## src/rtl/pwm_pkg.sv

```systemverilog
// Shared PWM definitions: meter FSM states and default widths.
// Used by pwm_duty_meter and pwm_in_sync (filter macro PWM_METER_FILTER_EN).
package pwm_pkg;

    localparam int PWM_CNT_W   = 16;
    localparam int PWM_TIMEOUT = 50000;

    typedef enum logic [1:0] {
        ST_IDLE,
        ST_HIGH,
        ST_LOW,
        ST_STUCK
    } meter_state_t;

endpackage

```

## src/rtl/pwm_in_sync.sv

```systemverilog
// PWM input conditioning: 2-flop sync, optional debounce, edge detect.
// Debounce enabled by defining PWM_METER_FILTER_EN (FILT_LEN samples).
module pwm_in_sync
    import pwm_pkg::*;
#(
    parameter int FILT_LEN = 3
) (
    input  logic clk_main,
    input  logic rst_n,
    input  logic pwm_in,
    output logic lvl,
    output logic rise,
    output logic fall
);

    logic r_sync1;
    logic r_sync2;
    logic r_lvl_d;
    logic w_lvl;

    if (FILT_LEN < 1) begin : g_bad_filt
        $error("FILT_LEN must be at least 1");
    end

    // Two-flop synchronizer for the asynchronous PWM line
    always_ff @(posedge clk_main or negedge rst_n) begin
        if (!rst_n) begin
            r_sync1 <= 1'b0;
            r_sync2 <= 1'b0;
        end else begin
            r_sync1 <= pwm_in;
            r_sync2 <= r_sync1;
        end
    end

`ifdef PWM_METER_FILTER_EN
    localparam int HW = (FILT_LEN > 1) ? FILT_LEN - 1 : 1;

    logic [HW-1:0] r_hist;

    // History of previous synchronized samples for the debounce window
    always_ff @(posedge clk_main or negedge rst_n) begin
        if (!rst_n) begin
            r_hist <= '0;
        end else begin
            r_hist <= (r_hist << 1) | HW'(r_sync2);
        end
    end

    // Accept the new level only when the whole window agrees
    assign w_lvl = (r_hist == {HW{r_sync2}}) ? r_sync2 : r_lvl_d;
`else
    assign w_lvl = r_sync2;
`endif

    // Previous accepted level, the reference for edge detection
    always_ff @(posedge clk_main or negedge rst_n) begin
        if (!rst_n) begin
            r_lvl_d <= 1'b0;
        end else begin
            r_lvl_d <= w_lvl;
        end
    end

    assign lvl  = w_lvl;
    assign rise = w_lvl & ~r_lvl_d;
    assign fall = ~w_lvl & r_lvl_d;

endmodule

```

## src/rtl/pwm_duty_meter.sv

```systemverilog
// PWM period / high-time meter with stuck-line detection.
// Optional input debounce via PWM_METER_FILTER_EN (see pwm_in_sync).
module pwm_duty_meter
    import pwm_pkg::*;
#(
    parameter int CNT_W    = PWM_CNT_W,
    parameter int TIMEOUT  = PWM_TIMEOUT,
    parameter int FILT_LEN = 3
) (
    input  logic             clk_main,
    input  logic             rst_n,
    input  logic             pwm_in,
    output logic             meas_valid,
    output logic [CNT_W-1:0] period_out,
    output logic [CNT_W-1:0] high_out,
    output logic             stuck,
    output logic             stuck_level
);

    localparam logic [CNT_W-1:0] TMO = CNT_W'(TIMEOUT);
    localparam logic [CNT_W-1:0] ONE = CNT_W'(1);

    if (TIMEOUT < 2 || TIMEOUT >= (1 << CNT_W)) begin : g_bad_tmo
        $error("TIMEOUT must satisfy 2 <= TIMEOUT < 2**CNT_W");
    end

    logic             w_lvl;
    logic             w_rise;
    logic             w_fall;
    logic             w_tmo;
    logic             w_publish;
    meter_state_t     r_state;
    meter_state_t     w_state_nxt;
    logic [CNT_W-1:0] r_per_cnt;
    logic [CNT_W-1:0] r_hi_cnt;
    logic [CNT_W-1:0] w_per_nxt;
    logic [CNT_W-1:0] w_hi_nxt;
    logic [CNT_W-1:0] w_per_inc;
    logic [CNT_W-1:0] w_hi_inc;

    pwm_in_sync #(
        .FILT_LEN (FILT_LEN)
    ) u_sync (
        .clk_main (clk_main),
        .rst_n    (rst_n),
        .pwm_in   (pwm_in),
        .lvl      (w_lvl),
        .rise     (w_rise),
        .fall     (w_fall)
    );

    // Counters saturate at TIMEOUT so they can never wrap
    assign w_tmo     = (r_per_cnt >= TMO);
    assign w_per_inc = w_tmo ? TMO : r_per_cnt + ONE;
    assign w_hi_inc  = (r_hi_cnt >= TMO) ? TMO : r_hi_cnt + ONE;

    // Next state, counter updates and publish decision
    always_comb begin
        w_state_nxt = r_state;
        w_per_nxt   = r_per_cnt;
        w_hi_nxt    = r_hi_cnt;
        w_publish   = 1'b0;
        unique case (r_state)
            ST_IDLE: begin
                w_per_nxt = '0;
                w_hi_nxt  = '0;
                if (w_rise) begin
                    w_state_nxt = ST_HIGH;
                    w_per_nxt   = ONE;
                    w_hi_nxt    = ONE;
                end
            end
            ST_HIGH: begin
                if (w_tmo) begin
                    w_state_nxt = ST_STUCK;
                end else if (w_fall) begin
                    w_state_nxt = ST_LOW;
                    w_per_nxt   = w_per_inc;
                end else begin
                    w_per_nxt = w_per_inc;
                    w_hi_nxt  = w_hi_inc;
                end
            end
            ST_LOW: begin
                if (w_rise) begin
                    w_state_nxt = ST_HIGH;
                    w_publish   = 1'b1;
                    w_per_nxt   = ONE;
                    w_hi_nxt    = ONE;
                end else if (w_tmo) begin
                    w_state_nxt = ST_STUCK;
                end else begin
                    w_per_nxt = w_per_inc;
                end
            end
            ST_STUCK: begin
                w_per_nxt = '0;
                w_hi_nxt  = '0;
                if (w_rise) begin
                    w_state_nxt = ST_HIGH;
                    w_per_nxt   = ONE;
                    w_hi_nxt    = ONE;
                end
            end
            default: begin
                w_state_nxt = ST_IDLE;
                w_per_nxt   = '0;
                w_hi_nxt    = '0;
            end
        endcase
    end

    // State and counter registers
    always_ff @(posedge clk_main or negedge rst_n) begin
        if (!rst_n) begin
            r_state   <= ST_IDLE;
            r_per_cnt <= '0;
            r_hi_cnt  <= '0;
        end else begin
            r_state   <= w_state_nxt;
            r_per_cnt <= w_per_nxt;
            r_hi_cnt  <= w_hi_nxt;
        end
    end

    // Published results hold between strobes; stuck flags follow the FSM
    always_ff @(posedge clk_main or negedge rst_n) begin
        if (!rst_n) begin
            meas_valid  <= 1'b0;
            period_out  <= '0;
            high_out    <= '0;
            stuck       <= 1'b0;
            stuck_level <= 1'b0;
        end else begin
            meas_valid  <= w_publish;
            stuck       <= (w_state_nxt == ST_STUCK);
            stuck_level <= (w_state_nxt == ST_STUCK) & w_lvl;
            if (w_publish) begin
                period_out <= r_per_cnt;
                high_out   <= r_hi_cnt;
            end
        end
    end

endmodule

```

## config.mk

```make
export PLATFORM = asap7
export DESIGN_NAME = pwm_duty_meter
export DESIGN_NICKNAME = d
export VERILOG_FILES = /design/src/rtl/pwm_pkg.sv /design/src/rtl/pwm_in_sync.sv /design/src/rtl/pwm_duty_meter.sv
export SDC_FILE = /design/constraint.sdc
export NUM_CORES = 1
export LEC_CHECK = 0
export BUFFER_PORTS_ARGS = -buffer_cell BUFx2_ASAP7_75t_R
export CAP_MARGIN = 25
export CORE_MARGIN = 1.2
export CORE_UTILIZATION = 40
export CORNER = WC
export DETAILED_ROUTE_END_ITERATION = 8
export GPL_ROUTABILITY_DRIVEN = 0
export PLACE_DENSITY = 0.68
export SLEW_MARGIN = 10
export SYNTH_ARGS = -nofsm -noshare
export SYNTH_HDL_FRONTEND = slang
export SYNTH_HIERARCHICAL = 1
export SYNTH_MINIMUM_KEEP_SIZE = 0
export SYNTH_SLANG_ARGS = --single-unit
```

## constraint.sdc

```tcl
# times in ps, capacitances in fF
create_clock -name clk_main -period 1135 [get_ports clk_main]
set_clock_uncertainty 20 [all_clocks]
set_input_delay 170.25 -clock clk_main [delete_from_list [all_inputs] [get_ports clk_main]]
set_output_delay 170.25 -clock clk_main [all_outputs]
set_load 1 [all_outputs]
```

# Yosys cells after proc, flatten, opt, wreduce, memory -nomap -nowiden
# Cells that the tools add are included.
# op_classes
n_addsub	2
mul	0
div	0
order_cmp	2
eq_ne	7
shift	0
mux	17
n_bitwise	5
n_reduce_logical	3
# ops
operator	n
$mux W16	6
$pmux W16 S3	2
$add A16 B1 Y16 const B	2
$ge A16 B16 Y1 const B	2
$mux W2	5
$eq A2 B2 Y1 const B	3
$pmux W2 S3	1
$ne A2 B2 Y1 const B	2
$and A1 B1 Y1	3
$mux W1	3
$reduce_and A3 Y1	1
$eq A2 B1 Y1 const B	1
$logic_not A2 Y1	1
$ne A2 B1 Y1 const B	1
$not A1 Y1	2
$reduce_or A2 Y1	1
# totals
reg_bits	72
latch_bits	0
mem_bits_rw	0
rom_bits	0
input_bits	3
out_inout_bits	35
wordCells	47
mem_count	0

# Longest topological paths before layout
# Gate-level depths: netlist of the first run.
# depth
word_depth	7
mapped_depth	8
depth_no_buf	7

# Hierarchy
# Netlist of the first run, hierarchy kept.
# by_module_without_submodules
module	n_inst	cells_each	area_per_inst_um2
pwm_duty_meter	1	359	52.692
pwm_in_sync	1	8	1.604

# Worst setup path after synthesis of the first run
# Ideal clock, no wire load.
# synth_path
path_type	reg-to-reg
from	register r_per_cnt[3]
to	register r_per_cnt[10]
setup_time_ps	33.3
t_arrival_ps	407.8
required_time_ps	1081.7
setup_slack_ps	673.9
path_stages_with_launch	8
n_path_buf	2
period_less_slack_ps	461.1
path_cell_list	DFFASRHQNx1 -> OR4x1 -> OR3x1 -> AO21x1 -> BUFx3 -> OAI21x1 -> OA211x2 -> BUFx2
# synth_via
elab_chain_cells	4
word_cells_on_any_way	5
classes_between	add/sub (1); order compare (1); mux (3)
# synth_lines
item	line	source
start: declaration	pwm_duty_meter.sv:34	logic [CNT_W-1:0] r_per_cnt;
start signal: assignment	pwm_duty_meter.sv:121	r_per_cnt <= w_per_nxt;
$add A16 B1 Y16 or $ge A16 B16 Y1 (tied branches)	pwm_duty_meter.sv:54, pwm_duty_meter.sv:53	
$mux W16 (*)	pwm_duty_meter.sv:74	if (w_tmo) begin
$mux W16	pwm_duty_meter.sv:85	if (w_rise) begin
$pmux W16 S3 (*)	pwm_duty_meter.sv:63	unique case (r_state)
net w_per_nxt[10]	pwm_duty_meter.sv:36	logic [CNT_W-1:0] w_per_nxt;
# Mark *: on every way through the listed nets, which the timed path passes. The rest lies on a longest branch.
# A chain may end at the register's enable or synchronous reset.

# Worst setup path after layout of the first run
# layout_path
from	register r_per_cnt[3]
to	register r_per_cnt[8]
# Same word-level chain as after synthesis.

==> results.sh, run 1 <==
export IMPL_root_buffer="BUFx4"
export IMPL_h_tree_depth=3
export IMPL_setup_tns_final_ps=0
export IMPL_die_x_um=14.1
export IMPL_status="finished clean"
export IMPL_grt_first_pass_wirelength_um=1570
export IMPL_yosys_area_share_simple=0.173
export IMPL_grt_max_degree=38
export IMPL_worst_hold_slack_ps=48.8
export IMPL_wire_per_inst_um=1.70
export IMPL_routed_wl_m4_um=63
export IMPL_synth_compound_area_frac=0.228
export IMPL_viasPerCell=6.44
export IMPL_clkPwrFrac=0.247
export IMPL_slew_violations=0
export IMPL_multi_input_area_um2=22.1
export IMPL_row_count=42
export IMPL_cts_sinks=72
export IMPL_grt_total_usage=0.0615
export IMPL_grt_overflow=0
export IMPL_ir_worst_vdd_v=0.000911
export IMPL_reg2reg_from="r_per_cnt[3]"
export IMPL_die_h_um=14.1
export IMPL_fin_ws_ps=648
export IMPL_m2_length_um=364
export IMPL_ys_seq_area_frac=0.503
export IMPL_fmax_mhz=2050
export IMPL_vias=3531
export IMPL_p_leak_nw=588
export IMPL_synth_xor_area_frac=0.00591
export IMPL_syn_inst=367
export IMPL_cts_tree="built"
export IMPL_fin_util=0.476
export IMPL_portBuffers=37
export IMPL_avgSynthCellArea_um2=0.148
export IMPL_initial_core_util=0.414
export IMPL_synthAdderAreaFrac=0
export IMPL_clk_latency_ps=92
export IMPL_critPathArrivalTime_ps=536
export IMPL_cp_required_ps=1184
export IMPL_io_pins=38
export IMPL_p_sw_frac=0.311
export IMPL_ys_warnings_count=33
export IMPL_maxSlewHeadroom=0.195
export IMPL_synth_seq_cells=72
export IMPL_dp_hpwl_um=658
export IMPL_design_area_um2=62.4
export IMPL_r2r_slack_ps=648
export IMPL_start_kind="register"
export IMPL_comb_power_share=0.339
export IMPL_detail_route_antenna_nets=0
export IMPL_tightest_slew_ps=258
export IMPL_synth_ff_type="DFFASRHQNx1"
export IMPL_hold_viol=0
export IMPL_wirelength_um=934
export IMPL_grt_pass1_vias=3284
export IMPL_clk_pin_slew_ps=35
export IMPL_setup_viol=0
export IMPL_maxCapViolCount=0
export IMPL_whs_endpoint="u_sync/lvl"
export IMPL_finalCritPeriodShare=0.429
export IMPL_drt_first_iter_violations=150
export IMPL_reg2regPathDepth=5
export IMPL_register_area_um2=27.3
export IMPL_detail_route_first_pass_iterations=4
export IMPL_synth_cell_types=36
export IMPL_synth_comb_area_leader="compound AO/OA/AOI/OAI gates"
export IMPL_pre_cts_ws_ps=651
export IMPL_drive_gt1_frac=0.293
export IMPL_p_sw_mw=0.0585
export IMPL_syn_area_um2=54.3
export IMPL_cts_hold_fix_buffers=0
export IMPL_min_path_type="reg2reg"
export IMPL_seqPwrFrac=0.414
export IMPL_hold_start="u_sync/r_sync1"
export IMPL_cts_buffers_inserted=9
export IMPL_post_cts_resized=0
export IMPL_fill_cells=716
export IMPL_async_reset_ff_frac=1.00
export IMPL_final_nets=462
export IMPL_placed_cell_area_um2=60.3
export IMPL_intPower_mw=0.129
export IMPL_critPathCaptureType="register"
export IMPL_period_needed_ps=487
export IMPL_holdPathStages=1
export IMPL_power_density_nw_per_um2=3010
export IMPL_r2r_end="r_per_cnt[8]"
export IMPL_antenna_cells=0
export IMPL_drc=0
export IMPL_core_um2=131
export IMPL_syn2layout_area_growth_pct=15.0
export IMPL_criticalPathCategory="reg2reg"
export IMPL_rsz0062_at_grt="false"
export IMPL_dieArea_um2=197
export IMPL_cts_path_max_buffers=2
export IMPL_cts_setup_buffers=0
export IMPL_route_m3_wl_um=475
export IMPL_crit_fanout=11
layer usage:
layer | global-route usage | vias to the layer above | share of wire
M1 | - | 1331 | -
M2 | 0.138 | 2018 | 0.39
M3 | 0.121 | 150 | 0.51
M4 | 0.0202 | 32 | 0.067
M5 | 0.0236 | 0 | 0.033
M6 | 0 | 0 | 0
M7 | 0 | - | 0
power groups by stage:
stage	sequential, mW	clock [mW]	combinational [mW]
after floorplan	0.0777	0	0.0467
after global placement	0.0791	0	0.0639
after detailed placement	0.0793	0	0.0643
after CTS	0.0779	0.0472	0.0648
after global routing	0.0789	0.0490	0.0684
final	0.0778	0.0464	0.0637
worst max-delay path by stage:
stage               slack, ps  cells after the start       endpoint          from
floorplan                 674                      7  r_per_cnt[10]  r_per_cnt[3]
global placement          657                      5   r_per_cnt[8]  r_per_cnt[3]
detailed placement        651                      5   r_per_cnt[8]  r_per_cnt[3]
CTS                       650                      5   r_per_cnt[8]  r_per_cnt[4]
global route              635                      4   high_out[14]    r_state[1]
finish                    648                      5   r_per_cnt[8]  r_per_cnt[3]
worst max-delay path, stage by stage (launching register included):
cell and delay (ps):
DFFASRHQNx1 130, OR4x1 82, OR3x1 54, AO21x1 77
XOR2x2 70, AND2x2 29
placed cells by master (no fill, tap or decap), types with 3 or more instances in the layout:
cell type,count
AOI21x1,5
TIEHIx1,72
OR4x1,3
BUFx4,9
NAND2x1,41
OR2x2,7
BUFx2,39
OAI22x1,7
INVx1,52
AO32x1,4
AND5x1,3
OA21x2,43
OA211x2,9
AND4x1,3
OR5x1,3
AND2x2,7
OR3x1,13
DFFASRHQNx1,72
AO21x1,11
BUFx10,5
AND3x1,8
NOR2x1,9
OAI21x1,16
AO211x2,4
AO22x1,3
synth_stat cells (4+ instances only):
| master | number | area share |
|---|---|---|
| AND2x2 | 7 | 0.011 |
| AND3x1 | 8 | 0.013 |
| AO211x2 | 4 | 0.017 |
| AO21x1 | 11 | 0.018 |
| AO32x1 | 4 | 0.0086 |
| AOI21x1 | 5 | 0.011 |
| BUFx2 | 22 | 0.030 |
| BUFx3 | 4 | 0.0064 |
| DFFASRHQNx1 | 72 | 0.50 |
| INVx1 | 52 | 0.042 |
| NAND2x1 | 41 | 0.066 |
| NOR2x1 | 9 | 0.015 |
| OA211x2 | 9 | 0.019 |
| OA21x2 | 43 | 0.081 |
| OAI21x1 | 16 | 0.034 |
| OAI22x1 | 7 | 0.019 |
| OR2x2 | 7 | 0.011 |
| OR3x1 | 13 | 0.021 |
metrics by stage:
step	power, mW	std cells
finish	0.188	548
global route	0.196	548
CTS	0.190	548
detailed placement	0.144	532
global placement	0.143	532
floorplan	0.124	437
cell families (layout without fill, tap and decap cells):
group           Yosys count  count (layout)
compound gates          107             107
simple gates            102             102
buf+inv                  82             109
flops                    72              72
other cells               2              72
xor+xnor                  2               2
final cells by class:
class	instances	area share
well taps	84	0.0392
clock buffers	14	0.0311
tie cells	72	0.0505
clock inverters	2	0.00257
repair buffers	40	0.0470
multi-input cells	211	0.355
flip-flops and latches	72	0.437
inverters	53	0.0378
flip-flops by register name, summed over array words and instances, names as in the netlist:
signal and cells:
u_sync/r_sync1 1, period_out 16, stuck 1, r_per_cnt 16
r_hi_cnt 16, u_sync/r_lvl_d 1, meas_valid 1, stuck_level 1
u_sync/lvl 1, r_state 2, high_out 16
No activity file was read; power rests on OpenSTA's default activity.
==> run 2, diff against run 1 <==
--- a/config.mk
+++ b/config.mk
@@ -5,6 +5,7 @@
 export SDC_FILE = /design/constraint.sdc
 export NUM_CORES = 1
 export LEC_CHECK = 0
+export ABC_AREA = 1
 export BUFFER_PORTS_ARGS = -buffer_cell BUFx2_ASAP7_75t_R
 export CAP_MARGIN = 25
 export CORE_MARGIN = 1.2
==> constraint.sdc (replaced) <==
# times in ps, capacitances in fF
create_clock -name clk_main -period 450 [get_ports clk_main]
set_clock_uncertainty 20 [all_clocks]
set_input_delay 67.5 -clock clk_main [delete_from_list [all_inputs] [get_ports clk_main]]
set_output_delay 67.5 -clock clk_main [all_outputs]
set_load 1 [all_outputs]
==> run 2 against run 1 <==
  * Clock power rose by 120%
  * Sequential share of layout area fell by 4.1 points
  * Power rose by 100%
  * Area after synthesis rose by 6.4%
  * Synthesized cell count rose by 13%
  * Global-route usage rose by 0.28 points
  * Register-to-register slack got worse by 630 ps
  * Combinational power rose by 130%
  * Highest routed layer unchanged
==> results.sh, run 2 <==
export IMPL_antenna_cells=0
export IMPL_clk_latency_ps=94
export IMPL_fin_ws_ps=16.0
export IMPL_start_kind="register"
export IMPL_synth_ff_type="DFFASRHQNx1"
export IMPL_grt_overflow=0
export IMPL_wire_per_inst_um=1.63
export IMPL_ir_worst_vdd_v=0.00164
export IMPL_register_area_um2=27.3
export IMPL_dp_hpwl_um=792
export IMPL_syn2layout_area_growth_pct=19.3
export IMPL_maxCapViolCount=0
export IMPL_final_nets=553
export IMPL_slowest_stage="DFFASRHQNx1"
export IMPL_status="finished clean"
export IMPL_tightest_slew_ps=225
export IMPL_die_x_um=14.4
export IMPL_setup_tns_final_ps=0
export IMPL_layout_commonest_cell="INVx1"
export IMPL_viasPerCell=6.02
export IMPL_vias=3859
export IMPL_grt_first_pass_wirelength_um=1730
export IMPL_grt_max_degree=66
export IMPL_crit_fanout=10
export IMPL_synth_seq_cells=72
export IMPL_cts_tree="built"
export IMPL_drc=0
export IMPL_design_area_um2=68.9
export IMPL_power_density_nw_per_um2=5530
export IMPL_cts_buffers_inserted=9
export IMPL_critPathCaptureType="register"
export IMPL_critPathArrivalTime_ps=478
export IMPL_h_tree_depth=3
export IMPL_syn_area_um2=57.8
export IMPL_fill_cells=736
export IMPL_ys_warnings_count=33
export IMPL_placedCellCount=618
export IMPL_synth_cell_types=30
export IMPL_routed_wl_m4_um=67
export IMPL_root_buffer="BUFx4"
export IMPL_portBuffers=37
export IMPL_m2_length_um=412
export IMPL_cp_required_ps=494
export IMPL_cp_top_family="simple AND/OR/NAND/NOR gates"
export IMPL_total_power_mw=0.381
export IMPL_path_cells="INVx2, NOR2x1, INVx1, NAND2x2, AND2x4, AO21x1, OAI21x1, INVx3, AND2x4"
export IMPL_row_count=43
export IMPL_grt_total_usage=0.0643
export IMPL_finalCritPeriodShare=0.965
export IMPL_layout_common_cells="80 x INVx1, 72 x DFFASRHQNx1, 72 x TIEHIx1"
export IMPL_drive_gt1_frac=0.261
export IMPL_rsz0062_at_grt="false"
export IMPL_worst_path_most_repeated_cell="AND2x4"
export IMPL_cts_path_max_buffers=2
export IMPL_maxSlewHeadroom=0.297
export IMPL_yosysTopAreaCellShare=0.472
export IMPL_io_pins=38
export IMPL_slew_violations=0
export IMPL_syn_inst=416
export IMPL_detail_route_antenna_nets=0
export IMPL_path_buf_inv=3
export IMPL_detail_route_first_pass_iterations=2
export IMPL_yosys_top_cells_area="DFFASRHQNx1 47%, NOR2x1 7.3%, AO21x1 6.1%, INVx1 6.1%, AOI21x1 5.5%"
export IMPL_core_um2=139
export IMPL_final_cells=641
export IMPL_dieArea_um2=208
export IMPL_initial_core_util=0.417
export IMPL_period_needed_ps=434
export IMPL_p_leak_nw=740
export IMPL_fmax_mhz=2300
export IMPL_avgSynthCellArea_um2=0.139
export IMPL_clk_pin_slew_ps=36
export IMPL_grt_pass1_vias=3574
export IMPL_async_reset_ff_frac=1.00
export IMPL_synthTopCellsByCount="80 x INVx1, 72 x DFFASRHQNx1, 48 x NOR2x1"
export IMPL_wirelength_um=1040
export IMPL_criticalPathCategory="reg2reg"
export IMPL_synth_area_leader_cell="DFFASRHQNx1"
export IMPL_pre_cts_ws_ps=20.2
export IMPL_placed_cell_area_um2=66.6
export IMPL_drt_first_iter_violations=71
export IMPL_route_m3_wl_um=528
export IMPL_die_h_um=14.4
export IMPL_cts_sinks=72
export IMPL_ys_seq_area_frac=0.472
export IMPL_yosysMostFrequentCell="INVx1"
export IMPL_multi_input_area_um2=24.8
export IMPL_hold_viol=0
export IMPL_cp_slowest_stage_delay_ps=109
export IMPL_setup_viol=0
export IMPL_min_path_type="in2async"
==> run 2: changes by cell type after synthesis, sizes merged, moves of 9 or more <==
cell,delta
AOI21,+22
OR3,-11
AO21,+30
NOR2,+44
INV,+37
OA21,-30
AND2,+12
OA211,-9
BUF,-14
NAND2,-16
==> run 2: what timing repair did <==
action,CTS,global route
hold endpoints to repair,32,8
hold buffers,4,2
resized for setup,0,0
endpoints found under the setup margin,0,1
setup buffers,0,1
==> run 2: metrics by stage <==
| stage | util | hold slack, ps |
|---|---|---|
| 2_1_floorplan | - | 19.3 |
| 3_3_place_gp | 0.481 | 50.5 |
| 3_5_place_dp | 0.481 | 52.2 |
| 4_1_cts | 0.496 | 0.401 |
| 5_1_grt | 0.497 | 21.9 |
| 6_report | 0.497 | 24.1 |
==> run 2: worst reg2reg max path, stage delays in order, from the launching register on <==
cell and delay [ps]:
DFFASRHQNx1 109, INVx2 19, NOR2x1 28, INVx1 40, NAND2x2 37, AND2x4 50, AO21x1 33, OAI21x1 25
INVx3 17, AND2x4 27
==> run 2: final timing paths <==
path | startpoint | end | slack, ps | cells past startpoint
worst max-delay path | u_sync/r_lvl_d | stuck | 16 | 9
max in group asynchronous | rst_n | r_hi_cnt[1] | 287 | 4
worst min-delay path | rst_n | period_out[9] | 24 | 4
worst max register to register | u_sync/r_lvl_d | stuck | 16 | 9
worst min register to register | u_sync/r_sync1 | u_sync/lvl | 50 | 1
min in group clk_main | pwm_in | u_sync/r_sync1 | 30 | 4
==> run 2: power breakdown <==
| group | total, mW | switching, mW | internal [mW] |
|---|---|---|---|
| clock network | 0.103 | 0.0553 | 0.0474 |
| registers | 0.135 | 0.0118 | 0.123 |
| logic | 0.144 | 0.0842 | 0.0591 |
==> run 2: cell families (layout without fill, tap and decap cells) <==
logic type / count (synthesis) / after routing / synth area share
AOI/OAI and AO/OA: 108 / 108 / 0.198
xor gates and xnor gates: 6 / 6 / 0.0167
buffers and inverters: 105 / 174 / 0.0959
DFF: 72 / 72 / 0.472
other: 2 / 72 / 0.00151
and+or+nand+nor: 123 / 123 / 0.215
==> run 2: per-layer routing <==
metal  part of all wire  GRT usage
M7                    0          0
M5                0.033     0.0250
M3                 0.51      0.129
M4                0.064     0.0158
M2                 0.40      0.144
M6                    0          0
==> run 2: area by class of cell <==
cell class                 instances  area share
tap                               86      0.0364
clock inverter                     5     0.00656
inverter                          90      0.0601
multi-input combinational        237       0.361
clock buffer                      11      0.0193
tie                               72      0.0457
timing repair buffer              68      0.0753
sequential                        72       0.396
==> run 3, diff against run 2 <==
--- a/config.mk
+++ b/config.mk
@@ -9,11 +9,11 @@
 export BUFFER_PORTS_ARGS = -buffer_cell BUFx2_ASAP7_75t_R
 export CAP_MARGIN = 25
 export CORE_MARGIN = 1.2
-export CORE_UTILIZATION = 40
+export CORE_UTILIZATION = 55
 export CORNER = WC
 export DETAILED_ROUTE_END_ITERATION = 8
 export GPL_ROUTABILITY_DRIVEN = 0
-export PLACE_DENSITY = 0.68
+export PLACE_DENSITY = 0.85
 export SLEW_MARGIN = 10
 export SYNTH_ARGS = -nofsm -noshare
 export SYNTH_HDL_FRONTEND = slang
==> run 3 against run 2 <==
  * Worst hold slack worse by 7.9 ps
  * Sequential power barely moved
  * Die area fell by 23%
  * Final cell count down 1.7%
  * Worst setup slack improved by 0.82 ps
  * Via count grew 1.4%
  * Clock power decreased by 5%
  * First-iteration DRC count decreased by 15%
  * Combinational power up 3%
  * Register-to-register slack about the same
  * Power grew 0.14%
  * Largest cell class unchanged
  * Highest routed layer unchanged
==> results.sh, run 3 (synthesis gave the netlist of run 2 again) <==
export IMPL_status="finished clean"
export IMPL_cp_top_family="flip-flops"
export IMPL_h_tree_depth=3
export IMPL_p_leak_nw=743
export IMPL_detail_route_antenna_nets=0
export IMPL_layout_common_cells="80 x INVx1, 72 x DFFASRHQNx1, 72 x TIEHIx1"
export IMPL_die_x_um=12.6
export IMPL_dp_hpwl_um=776
export IMPL_tightest_slew_ps=176
export IMPL_ir_worst_vdd_v=0.00291
export IMPL_row_count=37
export IMPL_finalCritPeriodShare=0.963
export IMPL_r2r_slack_ps=17
export IMPL_maxCapViolCount=0
export IMPL_cts_path_max_buffers=2
export IMPL_design_area_um2=68.7
export IMPL_initial_core_util=0.567
export IMPL_dieArea_um2=160
export IMPL_wire_per_inst_um=1.61
export IMPL_grt_first_pass_wirelength_um=1700
export IMPL_path_cells="AOI21x1, OAI21x1, AOI21x1, BUFx2, NOR2x1, NAND2x2, INVx1, NAND2x1, OAI21x1"
export IMPL_setup_viol=0
export IMPL_root_buffer="BUFx2"
export IMPL_detail_route_first_pass_iterations=4
export IMPL_portBuffers=37
export IMPL_start_kind="register"
export IMPL_die_h_um=12.6
export IMPL_drc=0
export IMPL_fmax_mhz=2310
export IMPL_clk_pin_slew_ps=54
export IMPL_core_um2=102
export IMPL_grt_overflow=0
export IMPL_m2_length_um=357
export IMPL_hold_viol=0
export IMPL_layout_commonest_cell="INVx1"
export IMPL_slowest_stage="DFFASRHQNx1"
export IMPL_cp_slowest_stage_delay_ps=121
export IMPL_criticalPathCategory="reg2reg"
export IMPL_cts_tree="built"
export IMPL_slew_violations=0
export IMPL_setup_tns_final_ps=0
export IMPL_clk_latency_ps=98
export IMPL_grt_pass1_vias=3707
export IMPL_rsz0062_at_grt="false"
export IMPL_io_pins=38
export IMPL_path_buf_inv=2
export IMPL_power_density_nw_per_um2=5560
export IMPL_fill_cells=496
export IMPL_cts_buffers_inserted=9
export IMPL_placed_cell_area_um2=66.3
export IMPL_period_needed_ps=433
export IMPL_grt_max_degree=46
export IMPL_route_m3_wl_um=554
export IMPL_drt_first_iter_violations=60
export IMPL_syn2layout_area_growth_pct=19.0
export IMPL_post_cts_resized=0
export IMPL_min_path_type="in2async"
export IMPL_final_nets=554
export IMPL_critPathCaptureType="register"
export IMPL_viasPerCell=6.21
export IMPL_cp_required_ps=522
export IMPL_maxSlewHeadroom=0.451
export IMPL_vias=3912
export IMPL_wirelength_um=1010
export IMPL_cts_sinks=72
export IMPL_crit_fanout=5
export IMPL_grt_total_usage=0.0795
export IMPL_drive_gt1_frac=0.263
export IMPL_routed_wl_m4_um=77
export IMPL_antenna_cells=0
export IMPL_critPathArrivalTime_ps=505
==> run 3: changes by cell type in the layout (fill, tap and decap cells not counted), moves of 2 or more <==
cell,before,now
BUFx4,9,0
BUFx2,62,69
INVx5,2,0
BUFx6f,2,4
==> run 3: layout make-up <==
class                   count  area [um2]  area share
clock buffers              13        1.44      0.0210
clock inverters             3       0.233     0.00339
inverters                  90        4.14      0.0603
multi-input cells         237        24.8       0.362
flip-flops and latches     72        27.3       0.397
well taps                  74        2.16      0.0314
tie cells                  72        3.15      0.0458
repair buffers             69        5.45      0.0794
==> run 3: path summary, 6_finish.rpt <==
kind | startpoint | end | cells after the start
min | rst_n | r_per_cnt[10] | 4
max in group asynchronous | rst_n | r_per_cnt[1] | 4
min reg2reg | u_sync/r_sync1 | u_sync/lvl | 1
max reg2reg | r_per_cnt[6] | r_hi_cnt[4] | 9
max | r_per_cnt[6] | r_hi_cnt[4] | 9
min in group clk_main | pwm_in | u_sync/r_sync1 | 4
==> run 3: metrics by stage <==
stage | power (mW) | worst slack, ps | utilization | std cells | hold slack, ps
3_3_place_gp | 0.279 | 26.7 | 0.650 | 605 | 48.7
2_1_floorplan | 0.257 | 12.0 | - | 486 | 19.3
5_1_grt | 0.397 | 4.67 | 0.674 | 630 | 7.86
6_report | 0.382 | 16.8 | 0.674 | 630 | 16.2
4_1_cts | 0.378 | 3.36 | 0.671 | 627 | 14.2
3_5_place_dp | 0.281 | 15.2 | 0.650 | 605 | 50.1
==> run 3: power breakdown <==
| group | internal, mW | switching [mW] |
|---|---|---|
| logic | 0.0633 | 0.0852 |
| clock network | 0.0458 | 0.0517 |
| registers | 0.122 | 0.0126 |
==> run 3: layer usage <==
metal  up-vias  share of wire  GRT usage
M1        1482              -          -
M2        2181           0.35      0.171
M3         214           0.55      0.174
M4          35          0.076     0.0203
M5           0          0.024     0.0219
M6           0              0          0
M7           -              0          0
==> run 3: what timing repair did <==
item / 4_1_cts / 5_1_grt
hold buffers: 6 / 0
setup buffers: 0 / 3
endpoints found under the hold margin: 28 / 0
endpoints found under the setup margin: 0 / 10
==> run 3: worst min-delay path: stages <==
cell    delay [ps]
BUFx2           19
BUFx2           23
BUFx3           24
BUFx6f          51
